==> src/rtl/bcd_seg_scan_2digit.sv <==
// bcd_seg_scan_2digit
// Drives a multiplexed two-digit seven-segment display from a 5-bit BCD word
// (tens bit plus ones digit). A four-state scan cycle lights the ones digit, goes
// dark for a gap, lights the tens digit, and goes dark for a second gap. The shown
// value is latched only at the frame boundary, so a frame never mixes two values.
//
// Ports:
//   clk         system clock, rising edge
//   rst_n       asynchronous active-low reset
//   bcd         bcd[4] = tens digit (0/1), bcd[3:0] = ones digit
//   valid       bcd is meaningful this cycle; captured into the pending word
//   blank_lead  1 = tens digit dark when it is 0 (sampled live)
//   seg         segment drive, seg[0]=a .. seg[6]=g, polarity per ACTIVE_LOW
//   dig_sel     digit enable, [0]=ones, [1]=tens, polarity per ACTIVE_LOW
//   frame_start one-cycle pulse on the edge that enters the ones slot
module bcd_seg_scan_2digit #(
  parameter int unsigned SCAN_DIV   = 50000,
  parameter int unsigned GAP_CYC    = 4,
  parameter int unsigned ACTIVE_LOW = 1
) (
  input  logic       clk,
  input  logic       rst_n,
  input  logic [4:0] bcd,
  input  logic       valid,
  input  logic       blank_lead,
  output logic [6:0] seg,
  output logic [1:0] dig_sel,
  output logic       frame_start
);

  localparam int unsigned MaxLen = (SCAN_DIV > GAP_CYC) ? SCAN_DIV : GAP_CYC;
  localparam int unsigned CntW   = (MaxLen > 1) ? $clog2(MaxLen) : 1;

  localparam logic [CntW-1:0] ScanLast = CntW'(SCAN_DIV - 1);
  localparam logic [CntW-1:0] GapLast  = CntW'(GAP_CYC - 1);

  localparam logic [6:0] SegOff = (ACTIVE_LOW != 0) ? 7'h7F : 7'h00;
  localparam logic [1:0] DigOff = (ACTIVE_LOW != 0) ? 2'b11 : 2'b00;

  typedef enum logic [1:0] {
    StOnes,
    StGapA,
    StTens,
    StGapB
  } state_e;

  state_e          state_q, state_d;
  logic [CntW-1:0] cnt_q, cnt_d;
  logic [4:0]      pend_q, pend_d;
  logic            pend_ok_q, pend_ok_d;
  logic [4:0]      disp_q, disp_d;
  logic            disp_ok_q, disp_ok_d;
  logic [6:0]      seg_q, seg_d;
  logic [1:0]      dig_sel_q, dig_sel_d;
  logic            frame_start_q, frame_start_d;

  logic [CntW-1:0] cnt_last;
  logic            at_last;
  logic            boundary;
  logic [6:0]      glyph;
  logic [1:0]      dig_on;

  // Active-high glyphs, bit order g..a; non-decimal codes show a dash.
  function automatic logic [6:0] ones_glyph(input logic [3:0] d);
    logic [6:0] g;
    case (d)
      4'd0:    g = 7'h3F;
      4'd1:    g = 7'h06;
      4'd2:    g = 7'h5B;
      4'd3:    g = 7'h4F;
      4'd4:    g = 7'h66;
      4'd5:    g = 7'h6D;
      4'd6:    g = 7'h7D;
      4'd7:    g = 7'h07;
      4'd8:    g = 7'h7F;
      4'd9:    g = 7'h6F;
      default: g = 7'h40;
    endcase
    return g;
  endfunction

  always_comb begin
    cnt_last = ((state_q == StOnes) || (state_q == StTens)) ? ScanLast : GapLast;
    at_last  = (cnt_q == cnt_last);
    boundary = at_last && (state_q == StGapB);

    state_d = state_q;
    cnt_d   = cnt_q + 1'b1;
    if (at_last) begin
      cnt_d = '0;
      case (state_q)
        StOnes:  state_d = StGapA;
        StGapA:  state_d = StTens;
        StTens:  state_d = StGapB;
        default: state_d = StOnes;
      endcase
    end

    pend_d    = valid ? bcd : pend_q;
    pend_ok_d = valid | pend_ok_q;

    // The boundary takes the pending word as it stood before this edge, so a
    // coincident valid lands in pend only and is shown one frame later.
    disp_d    = boundary ? pend_q : disp_q;
    disp_ok_d = boundary ? pend_ok_q : disp_ok_q;

    // Outputs follow the next state so they switch on the same edge as the FSM.
    glyph  = 7'h00;
    dig_on = 2'b00;
    if (disp_ok_d) begin
      case (state_d)
        StOnes: begin
          glyph  = ones_glyph(disp_d[3:0]);
          dig_on = 2'b01;
        end
        StTens: begin
          dig_on = 2'b10;
          if (disp_d[4]) begin
            glyph = 7'h06;
          end else if (!blank_lead) begin
            glyph = 7'h3F;
          end
        end
        default: begin
          glyph  = 7'h00;
          dig_on = 2'b00;
        end
      endcase
    end

    seg_d         = (ACTIVE_LOW != 0) ? ~glyph : glyph;
    dig_sel_d     = (ACTIVE_LOW != 0) ? ~dig_on : dig_on;
    frame_start_d = boundary;
  end

  always_ff @(posedge clk or negedge rst_n) begin
    if (!rst_n) begin
      state_q       <= StGapB;
      cnt_q         <= '0;
      pend_q        <= '0;
      pend_ok_q     <= 1'b0;
      disp_q        <= '0;
      disp_ok_q     <= 1'b0;
      seg_q         <= SegOff;
      dig_sel_q     <= DigOff;
      frame_start_q <= 1'b0;
    end else begin
      state_q       <= state_d;
      cnt_q         <= cnt_d;
      pend_q        <= pend_d;
      pend_ok_q     <= pend_ok_d;
      disp_q        <= disp_d;
      disp_ok_q     <= disp_ok_d;
      seg_q         <= seg_d;
      dig_sel_q     <= dig_sel_d;
      frame_start_q <= frame_start_d;
    end
  end

  assign seg         = seg_q;
  assign dig_sel     = dig_sel_q;
  assign frame_start = frame_start_q;

endmodule

==> config.mk <==
export PLATFORM = ihp-sg13g2
export DESIGN_NAME = bcd_seg_scan_2digit
export DESIGN_NICKNAME = d
export VERILOG_FILES = /design/src/rtl/bcd_seg_scan_2digit.sv
export SDC_FILE = /design/constraint.sdc
export NUM_CORES = 1
export LEC_CHECK = 0
export BUFFER_PORTS_ARGS = -buffer_cell sg13g2_buf_4
export CORE_MARGIN = 30
export CORE_UTILIZATION = 48
export DETAILED_ROUTE_END_ITERATION = 8
export GPL_TIMING_DRIVEN = 0
export PLACE_DENSITY = 0.77
export SLEW_MARGIN = 10
export SYNTH_ARGS = -nofsm -noshare
export SYNTH_HDL_FRONTEND = slang
export SYNTH_SLANG_ARGS = --single-unit
==> constraint.sdc <==
create_clock -name clk -period 1.2 [get_ports clk]
set_input_delay 0.24 -clock clk [delete_from_list [all_inputs] [get_ports clk]]
set_output_delay 0.24 -clock clk [all_outputs]
set_load 0.01 [all_outputs]
# After elaboration in Yosys (flattened, before gate mapping)
# Memories as Yosys holds them, arrays and structs flattened.
# Index checks and enable logic that the tools add are counted.
# word_totals
ff_bits,40
latch_bits,0
ram_bits,0
mem_bits_ro,112
in_bits,9
output_inout_bits,10
elab_cells,35
memories,1
# memory_table
memory,depth,width,read_ports,rd_ports_with_merged_regs,write_ports,line,text
(name not given),16,7,1,0,0,66,case (d)
# op_classes
addsub,1
n_mul,0
n_div,0
n_lt_le_gt_ge,0
eq_ne,5
shifts,0
n_mux,12
n_bitwise,3
n_reduce_logical,4
# ops
cell,n
$mux W16,2
$add A16 B1 Y16 const B,1
$eq A16 B16 Y1,1
$pmux W7 S2,1
$mux W6,2
$mux W7,1
$not A7 Y7,1
$eq A2 B2 Y1 const B,3
$pmux W2 S3,1
$mux W5,1
$logic_not A2 Y1,2
$mux W2,2
$pmux W2 S2,1
$eq A2 B1 Y1 const B,1
$not A2 Y2,1
$logic_and A1 B1 Y1,1
$logic_or A1 B1 Y1,1
$mux W1,1
$or A1 B1 Y1,1

# Logic depth before layout (Yosys ltp)
# Gate-level depths: netlist of run 1.
# logic_depth
word_depth,10
ltp_mapped,9
depth_no_buf,7

# Least setup slack after synthesis of run 1
# No wires, ideal clock.
# synth_timing
path_kind,register to register
from,register cnt_q[2]
to,register cnt_q[15]
setup_time_ns,0.120
arrival_time_ns,1.126
required_ns,1.080
setup_slack_ns,-0.046
stages_incl_launch_ff,7
n_path_buf,0
period_less_slack_ns,1.246
cell_sequence,dfrbpq_1 -> and4_1 -> nand4_1 -> nor3_2 -> nand4_1 -> xor2_1 -> nor2_2
# synth_between
elab_chain_len,2
word_cells_on_any_way,3
cone_classes,1 x add/sub; 1 x eq/ne; 1 x mux
# synth_lines
item,line,text
from (decl),48,"logic [CntW-1:0] cnt_q, cnt_d;"
from (signal assigned),149,cnt_q <= cnt_d;
$add A16 B1 Y16 or $eq A16 B16 Y1 (tied branches),"88, 84",
$mux W16 *,89,if (at_last) begin
named net cnt_d[15],48,
# The timed path passes the listed nets; every way through them passes the cells marked *.
# A chain may end at the register's enable or synchronous reset.

# Worst setup path in the final report of run 1
# layout_timing
from,register cnt_q[10]
to,"register seg_q[3], in the netlist seg[3]"
# layout_between
elab_chain_len,7
word_cells_on_any_way,12
cone_classes,2 x eq/ne; 6 x mux; 1 x bitwise; 2 x reduce/logical; 1 x memory
# layout_lines
item,line,text
$eq A16 B16 Y1 *,84,at_last = (cnt_q == cnt_last);
$logic_and A1 B1 Y1,85,boundary = at_last && (state_q == StGapB);
$mux W5,104,disp_d = boundary ? pend_q : disp_q;
$mem_v2 Z16 W7 or $mux W6 (tied branches),n/a,
$pmux W7 S2,111,case (state_d)
$mux W7 *,110,if (disp_ok_d) begin
$not A7 Y7 *,131,seg_d = (ACTIVE_LOW != 0) ? ~glyph : glyph;
to (signal assigned),144,seg_q <= SegOff;
to (signal assigned),154,seg_q <= seg_d;
to (decl),53,"logic [6:0] seg_q, seg_d;"
# Mark *: on every way between the ends. The rest lies on a longest branch, timed or not.

==> results of run 1 <==
synthesized netlist by cell type:
cell type,n,area [um^2]
a21o_1,3,38.1
a21oi_1,10,90.7
a221oi_1,2,29.0
a22oi_1,2,21.7
and2_1,4,36.3
and3_1,1,12.7
and4_1,1,14.5
buf_1,4,29.0
buf_2,1,9.07
buf_8,2,47.2
dfrbpq_1,40,1960
inv_1,23,125
inv_2,1,7.26
mux2_1,9,163
mux2_2,2,39.9
nand2_1,14,102
nand2b_1,2,18.1
nand2b_2,1,14.5
nand3_1,9,81.6
nand3b_1,1,12.7
nand4_1,4,43.5
nor2_1,12,87.1
nor2_2,1,10.9
nor2b_1,3,27.2
nor3_1,4,36.3
nor3_2,2,32.7
nor4_1,2,21.8
nor4_2,2,43.5
o21ai_1,24,218
or2_1,1,9.07
or3_1,2,25.4
xnor2_1,11,160
xor2_1,5,72.6
area by class of cell:
type,count,share of cell area
Multi-Input combinational cell,134,0.338
Clock buffer,16,0.0405
Timing Repair Buffer,49,0.134
Sequential cell,40,0.443
Buffer,6,0.0138
Inverter,24,0.0308
repair_timing:
| item | CTS | global route |
|---|---|---|
| setup endpoints to repair | 20 | 22 |
| gates resized for setup | 22 | 13 |
| pin swaps | 11 | 9 |
| gates cloned | 0 | 0 |
| setup buffers | 16 | 4 |
final timing paths:
path / startpoint / end / slack [ns] / cells past startpoint
max: cnt_q[10] / seg[3] / -0.13 / 7
min: valid / pend_q[0] / 0.16 / 2
max reg2reg: cnt_q[10] / seg[3] / -0.13 / 7
min reg2reg: cnt_q[12] / cnt_q[12] / 0.30 / 1
max in group asynchronous: rst_n / cnt_q[7] / 0.49 / 3
min in group asynchronous: rst_n / pend_q[2] / 0.41 / 2
metal layers:
layer   wire [um]  vias up  track usage  part of all wire
Metal2       3240      711       0.0980              0.52
Metal1          -      857            -                 -
Metal5          0        -            0                 0
Metal4        107        0     0.000624             0.017
Metal3       2880       25       0.0644              0.46
registers in the layout, summed over array words and instances, names as in the netlist:
name and flops:
frame_start 1, disp_ok_q 1, dig_sel 2, seg 7, pend_q 5, pend_ok_q 1, cnt_q 16, state_q 2
disp_q 5
cells in the final DEF (no fill, tap or decap), drive strengths merged, types with 2 or more instances in the layout:
cell    Yosys  layout
a21o        3       3
xor2        5       5
nand2      14      14
nand3       9       9
or3         2       2
xnor2      11      11
o21ai      24      24
nor2b       3       3
nand2b      3       3
dfrbpq     40      40
a21oi      10      10
and2        4       4
nor3        6       6
nand4       4       4
nor4        4       4
a221oi      2       2
nor2       13      13
inv        24      24
mux2       11      11
a22oi       2       2
buf         7      71
power by group:
group          total, mW  internal [mW]  switching [mW]
Combinational      0.240          0.116           0.124
Sequential          1.86           1.83          0.0264
Clock              0.636          0.340           0.296
Total               2.73           2.29           0.446
critical path, cell delays in order (launching register included):
cell,delay [ns]
dfrbpq_2,0.19
nor4_2,0.14
nand3_1,0.18
buf_2,0.14
nand2b_2,0.13
mux2_2,0.18
nand2b_2,0.14
o21ai_1,0.10
cells by family (layout without fill, tap and decap cells):
group,Yosys count,count (layout),share of synthesized area
and+or+nand+nor,66,66,0.173
AOI/OAI and AO/OA,41,41,0.109
DFF,40,40,0.538
buffers and inverters,31,95,0.0598
xor gates and xnor gates,16,16,0.0638
muxes,11,11,0.0558
per-stage QoR:
stage	utilization	power, mW
2_1_floorplan	-	1.99
3_3_place_gp	0.541	2.09
3_5_place_dp	0.554	2.11
4_1_cts	0.607	2.75
5_1_grt	0.623	2.83
6_report	0.623	2.73
==> results.yml, run 1 <==
timing:
  skew_ns: 0.00582
  rsz0062_at_grt: "yes"
  hold_viol_final: 0
  finalCritPeriodShare: 1.11
  drv_fanout: 0
  tightest_slew_ns: 0.229
  slew-limit-headroom: 0.909
  fmax_ghz: 0.752
  finalSetupViolations: 10
  fin_ws_ns: -0.130
  period_minus_slack_ns: 1.33
  drv_slew: 0
  worst_hold_slack_ns: 0.162
  tns_ns: -0.858
synth:
  synthCells: 205
  ys_seq_area_frac: 0.538
  ys_ff_latch: 40
  netlist-cell-type-count: 33
  synth_fp_nets: 214
  synth.avg_cell_area_um2: 17.8
  ys.warnings.count: 1
  synth.cell_area_mm2: 0.00364
grt:
  overflow: 0
  grt_usage: 0.0398
  grt_pass1_wl_mm: 9.61
  grt_max_degree: 9
  grt_pass1_vias: 1609
  antenna_found_initial: 0
placed_design:
  portBuffers: 17
  dpl_cell_area_mm2: 0.00398
  dp_cells: 234
  dp_hpwl_mm: 4.35
  post-place-ws_ns: -0.477
  gp_congestion: 0.493
setup_path:
  required_ns: 1.29
  endpoint_kind: "flip-flop"
  crit_path_start_kind: "flip-flop"
  cp_max_fo: 4
  critPathKind: "flip-flop to flip-flop"
  crit_arrival_ns: 1.43
finish:
  drive_gt1_frac: 0.253
  seq_area_mm2: 0.00198
  nets: 273
  stdcell_count: 269
  areaGrowthSynthToFinish_pct: 23.0
  antenna_cells: 0
  multi_input_area_mm2: 0.00151
  fill_cells: 352
  final_area_mm2: 0.00448
cts:
  ctsHoldBuffers: 0
  numCtsBuffers: 9
  clkSinkCount: 40
  path_clk_slew_ns: 0.04
  htree_levels: 3
  cts_root_buf: "buf_4"
  clkLatencyLatePin_ns: 0.23
  cts_tree: "done"
  clockBufferDepth: 2
routing:
  dr.pass1.iters: 4
  antenna_left: 0
  remaining_drc_errors: 0
  viasPerCell: 5.92
  dr.first_iter.drc_count: 68
  routed_wirelength_mm: 6.23
  vias: 1593
  wl_per_cell_um: 23.2
run_status:
  violations: "negative setup slack"
  status: "finished, violations left"
hold_path:
  hp-class: "input port to flip-flop"
floorplanning:
  taps: 0
  rows: 22
  start_util: 0.507
  core-area_mm2: 0.00719
  dieArea_mm2: 0.0216
  die_w_um: 147
  die_h_um: 147
  io_pins: 19
power:
  p_leak_nw: 203
  p_per_area_mw_per_mm2: 610
  vdd_drop_max_mv: 8.41
run:
  drv_cap: 0
(Power assumes the default switching activity.)
==> inputs of run 2 (changes only) <==
--- a/config.mk
+++ b/config.mk
@@ -5,12 +5,13 @@
 export SDC_FILE = /design/constraint.sdc
 export NUM_CORES = 1
 export LEC_CHECK = 0
+export ABC_AREA = 1
 export BUFFER_PORTS_ARGS = -buffer_cell sg13g2_buf_4
 export CORE_MARGIN = 30
 export CORE_UTILIZATION = 48
 export DETAILED_ROUTE_END_ITERATION = 8
 export GPL_TIMING_DRIVEN = 0
-export PLACE_DENSITY = 0.77
+export PLACE_DENSITY = 0.78
 export SLEW_MARGIN = 10
 export SYNTH_ARGS = -nofsm -noshare
 export SYNTH_HDL_FRONTEND = slang
==> run 2 against run 1 <==
The run still ends with negative setup slack unresolved; die area is 4.4% lower; sequential power hardly changed; register-to-register slack worse by 0.28 ns; clock skew is 0.0042 ns higher; sequential cell count stayed put.
==> results.yml, run 2 <==
synth:
  ys_seq_area_frac: 0.581
  ys_top_cells_by_count: "47 x nand2_1, 40 x dfrbpq_1, 33 x inv_1, 16 x nor2_1, 11 x nand3_1"
  ys.warnings.count: 1
  ys_ff_latch: 40
  synth_area_leaders: "dfrbpq_1 58%, nand2_1 10%, inv_1 5.3%, nor2_1 3.4%, nand3_1 3.0%"
  synth.cell_area_mm2: 0.00337
  synth_fp_nets: 218
  synthCells: 209
  yosysMostFrequentCell: "nand2_1"
  synth.avg_cell_area_um2: 16.1
  yosysTopAreaCellShare: 0.581
  synth.largest_area_cell: "dfrbpq_1"
  synth_flop_cell: "dfrbpq_1"
  netlist-cell-type-count: 24
timing:
  hold_viol_final: 0
  skew_ns: 0.0100
  finalSetupViolations: 18
  drv_slew: 0
  finalCritPeriodShare: 1.34
  tightest_slew_ns: 0.230
  period_minus_slack_ns: 1.61
  rsz0062_at_grt: "yes"
  drv_fanout: 0
  tns_ns: -4.44
  fin_ws_ns: -0.412
  fmax_ghz: 0.620
  slew-limit-headroom: 0.908
floorplanning:
  rows: 22
  die_h_um: 144
  io_pins: 19
  taps: 0
  die_w_um: 144
  core-area_mm2: 0.00695
  dieArea_mm2: 0.0207
  start_util: 0.486
setup_path:
  endpoint_kind: "flip-flop"
  path_cells: "nand2_2 > nor2_2 > nand2_1 > nand2_2 > nand2_2 > nor2_2 > nand3_1 > buf_4 > buf_8 > o21ai_1 > nand2_1 > nor2_2 > nand3b_1 > buf_4 > nand2_1"
  crit_end: "seg[5]"
  crit_arrival_ns: 1.72
  critPathKind: "flip-flop to flip-flop"
  reg2reg_from: "cnt_q[9]"
  worst_path_max_delay_cell: "dfrbpq_2"
  cp_max_fo: 4
  ff2ff_path_depth: 15
  max_stage_delay_ns: 0.21
  r2r_end: "seg[5]"
  crit_start: "cnt_q[9]"
  crit_path_start_kind: "flip-flop"
  reg2reg_slack_ns: -0.41
  required_ns: 1.31
run:
  drv_cap: 0
routing:
  routed_wirelength_mm: 6.17
  wl_per_cell_um: 20.4
  dr_wl_metal3_mm: 2.19
  remaining_drc_errors: 0
  viasPerCell: 5.14
  dr.pass1.iters: 4
  wl_metal4_um: 90
  wl_metal2_mm: 3.89
  vias: 1552
  dr.first_iter.drc_count: 97
  antenna_left: 0
grt:
  antenna_found_initial: 0
  grt_usage: 0.0408
  grt_max_degree: 9
  grt_pass1_wl_mm: 9.22
  grt_pass1_vias: 1537
  overflow: 0
finish:
  regMostFlops: "cnt_q"
  most-common-layout-cells: "58 x buf_1, 40 x nand2_1, 30 x inv_1"
  drive_gt1_frac: 0.288
  nets: 306
  final_util: 0.634
  largest_reg_flops: 16
  antenna_cells: 0
  areaGrowthSynthToFinish_pct: 30.6
  layout_commonest_cell: "buf_1"
cts:
  clkSinkCount: 40
  path_clk_slew_ns: 0.05
  ctsHoldBuffers: 0
  cts_root_buf: "buf_4"
  numCtsBuffers: 9
  clockBufferDepth: 2
  cts_tree: "done"
  htree_levels: 3
  clkLatencyLatePin_ns: 0.22
placed_design:
  gp_congestion: 0.488
  dp_hpwl_mm: 3.94
  portBuffers: 18
power:
  p_leak_nw: 187
  vdd_drop_max_mv: 5.31
  total_power_mw: 2.67
  p_per_area_mw_per_mm2: 607
run_status:
  violations: "negative setup slack"
  status: "finished, violations left"
hold_path:
  hp-class: "input port to flip-flop"
==> run 2: timing repair <==
| action | CTS | global route |
|---|---|---|
| setup buffers | 39 | 16 |
| endpoints found under the setup margin | 20 | 23 |
| pin swaps | 17 | 22 |
| gates resized for setup | 21 | 20 |
==> run 2: final cells by class <==
type                       count  area (um^2)
fill                         351         2540
clock buffer                  16          181
inverter                      34          196
multi-input combinational    133         1280
sequential                    40         1980
buffer                         2         21.8
timing repair buffer          77          740
==> run 2: per-layer routing <==
layer	share of wire	global-route usage
Metal2	0.63	0.114
Metal3	0.35	0.0561
Metal4	0.015	0
Metal5	0	0
==> run 2: logic make-up after synthesis <==
family / Yosys count / share of synthesized area
DFF: 40 / 0.581
xor gates and xnor gates: 9 / 0.0387
AOI/OAI and AO/OA: 17 / 0.0468
buffers and inverters: 36 / 0.0619
and+or+nand+nor: 107 / 0.272
==> run 2: how the worst min path moves through the flow <==
| stage | slack [ns] | depth (start not counted) | startpoint | endpoint |
|---|---|---|---|---|
| 2_1_floorplan | 0.23 | 1 | state_q[1] | frame_start |
| 3_3_place_gp | 0.25 | 1 | state_q[1] | frame_start |
| 3_5_place_dp | 0.25 | 1 | state_q[1] | frame_start |
| 4_1_cts | 0.17 | 3 | bcd[1] | pend_q[1] |
| 5_1_grt | 0.16 | 3 | bcd[1] | pend_q[1] |
| 6_report | 0.18 | 3 | bcd[1] | pend_q[1] |
==> run 2: stage by stage <==
step	cells	hold slack, ns	worst slack [ns]	instance area (um^2)
2_1_floorplan	209	0.234	-0.221	3380
4_1_cts	290	0.167	-0.362	4250
3_3_place_gp	227	0.247	-0.502	3640
3_5_place_dp	236	0.250	-0.670	3710
5_1_grt	302	0.158	-0.527	4400
6_report	302	0.176	-0.412	4400
==> run 2: where the power goes <==
part / total, mW / internal, mW / switching [mW]
clock network: 0.648 / 0.340 / 0.308
registers: 1.83 / 1.82 / 0.0115
logic: 0.192 / 0.0887 / 0.103
total: 2.67 / 2.25 / 0.422
==> run 2: worst max-delay path: cells and delay by family (launching register included) <==
kind / cells / cell delay [ns]
AND/OR/NAND/NOR: 11 / 0.85
buffers and inverters: 3 / 0.29
flip-flops: 1 / 0.21
AO/OA/AOI/OAI: 1 / 0.14
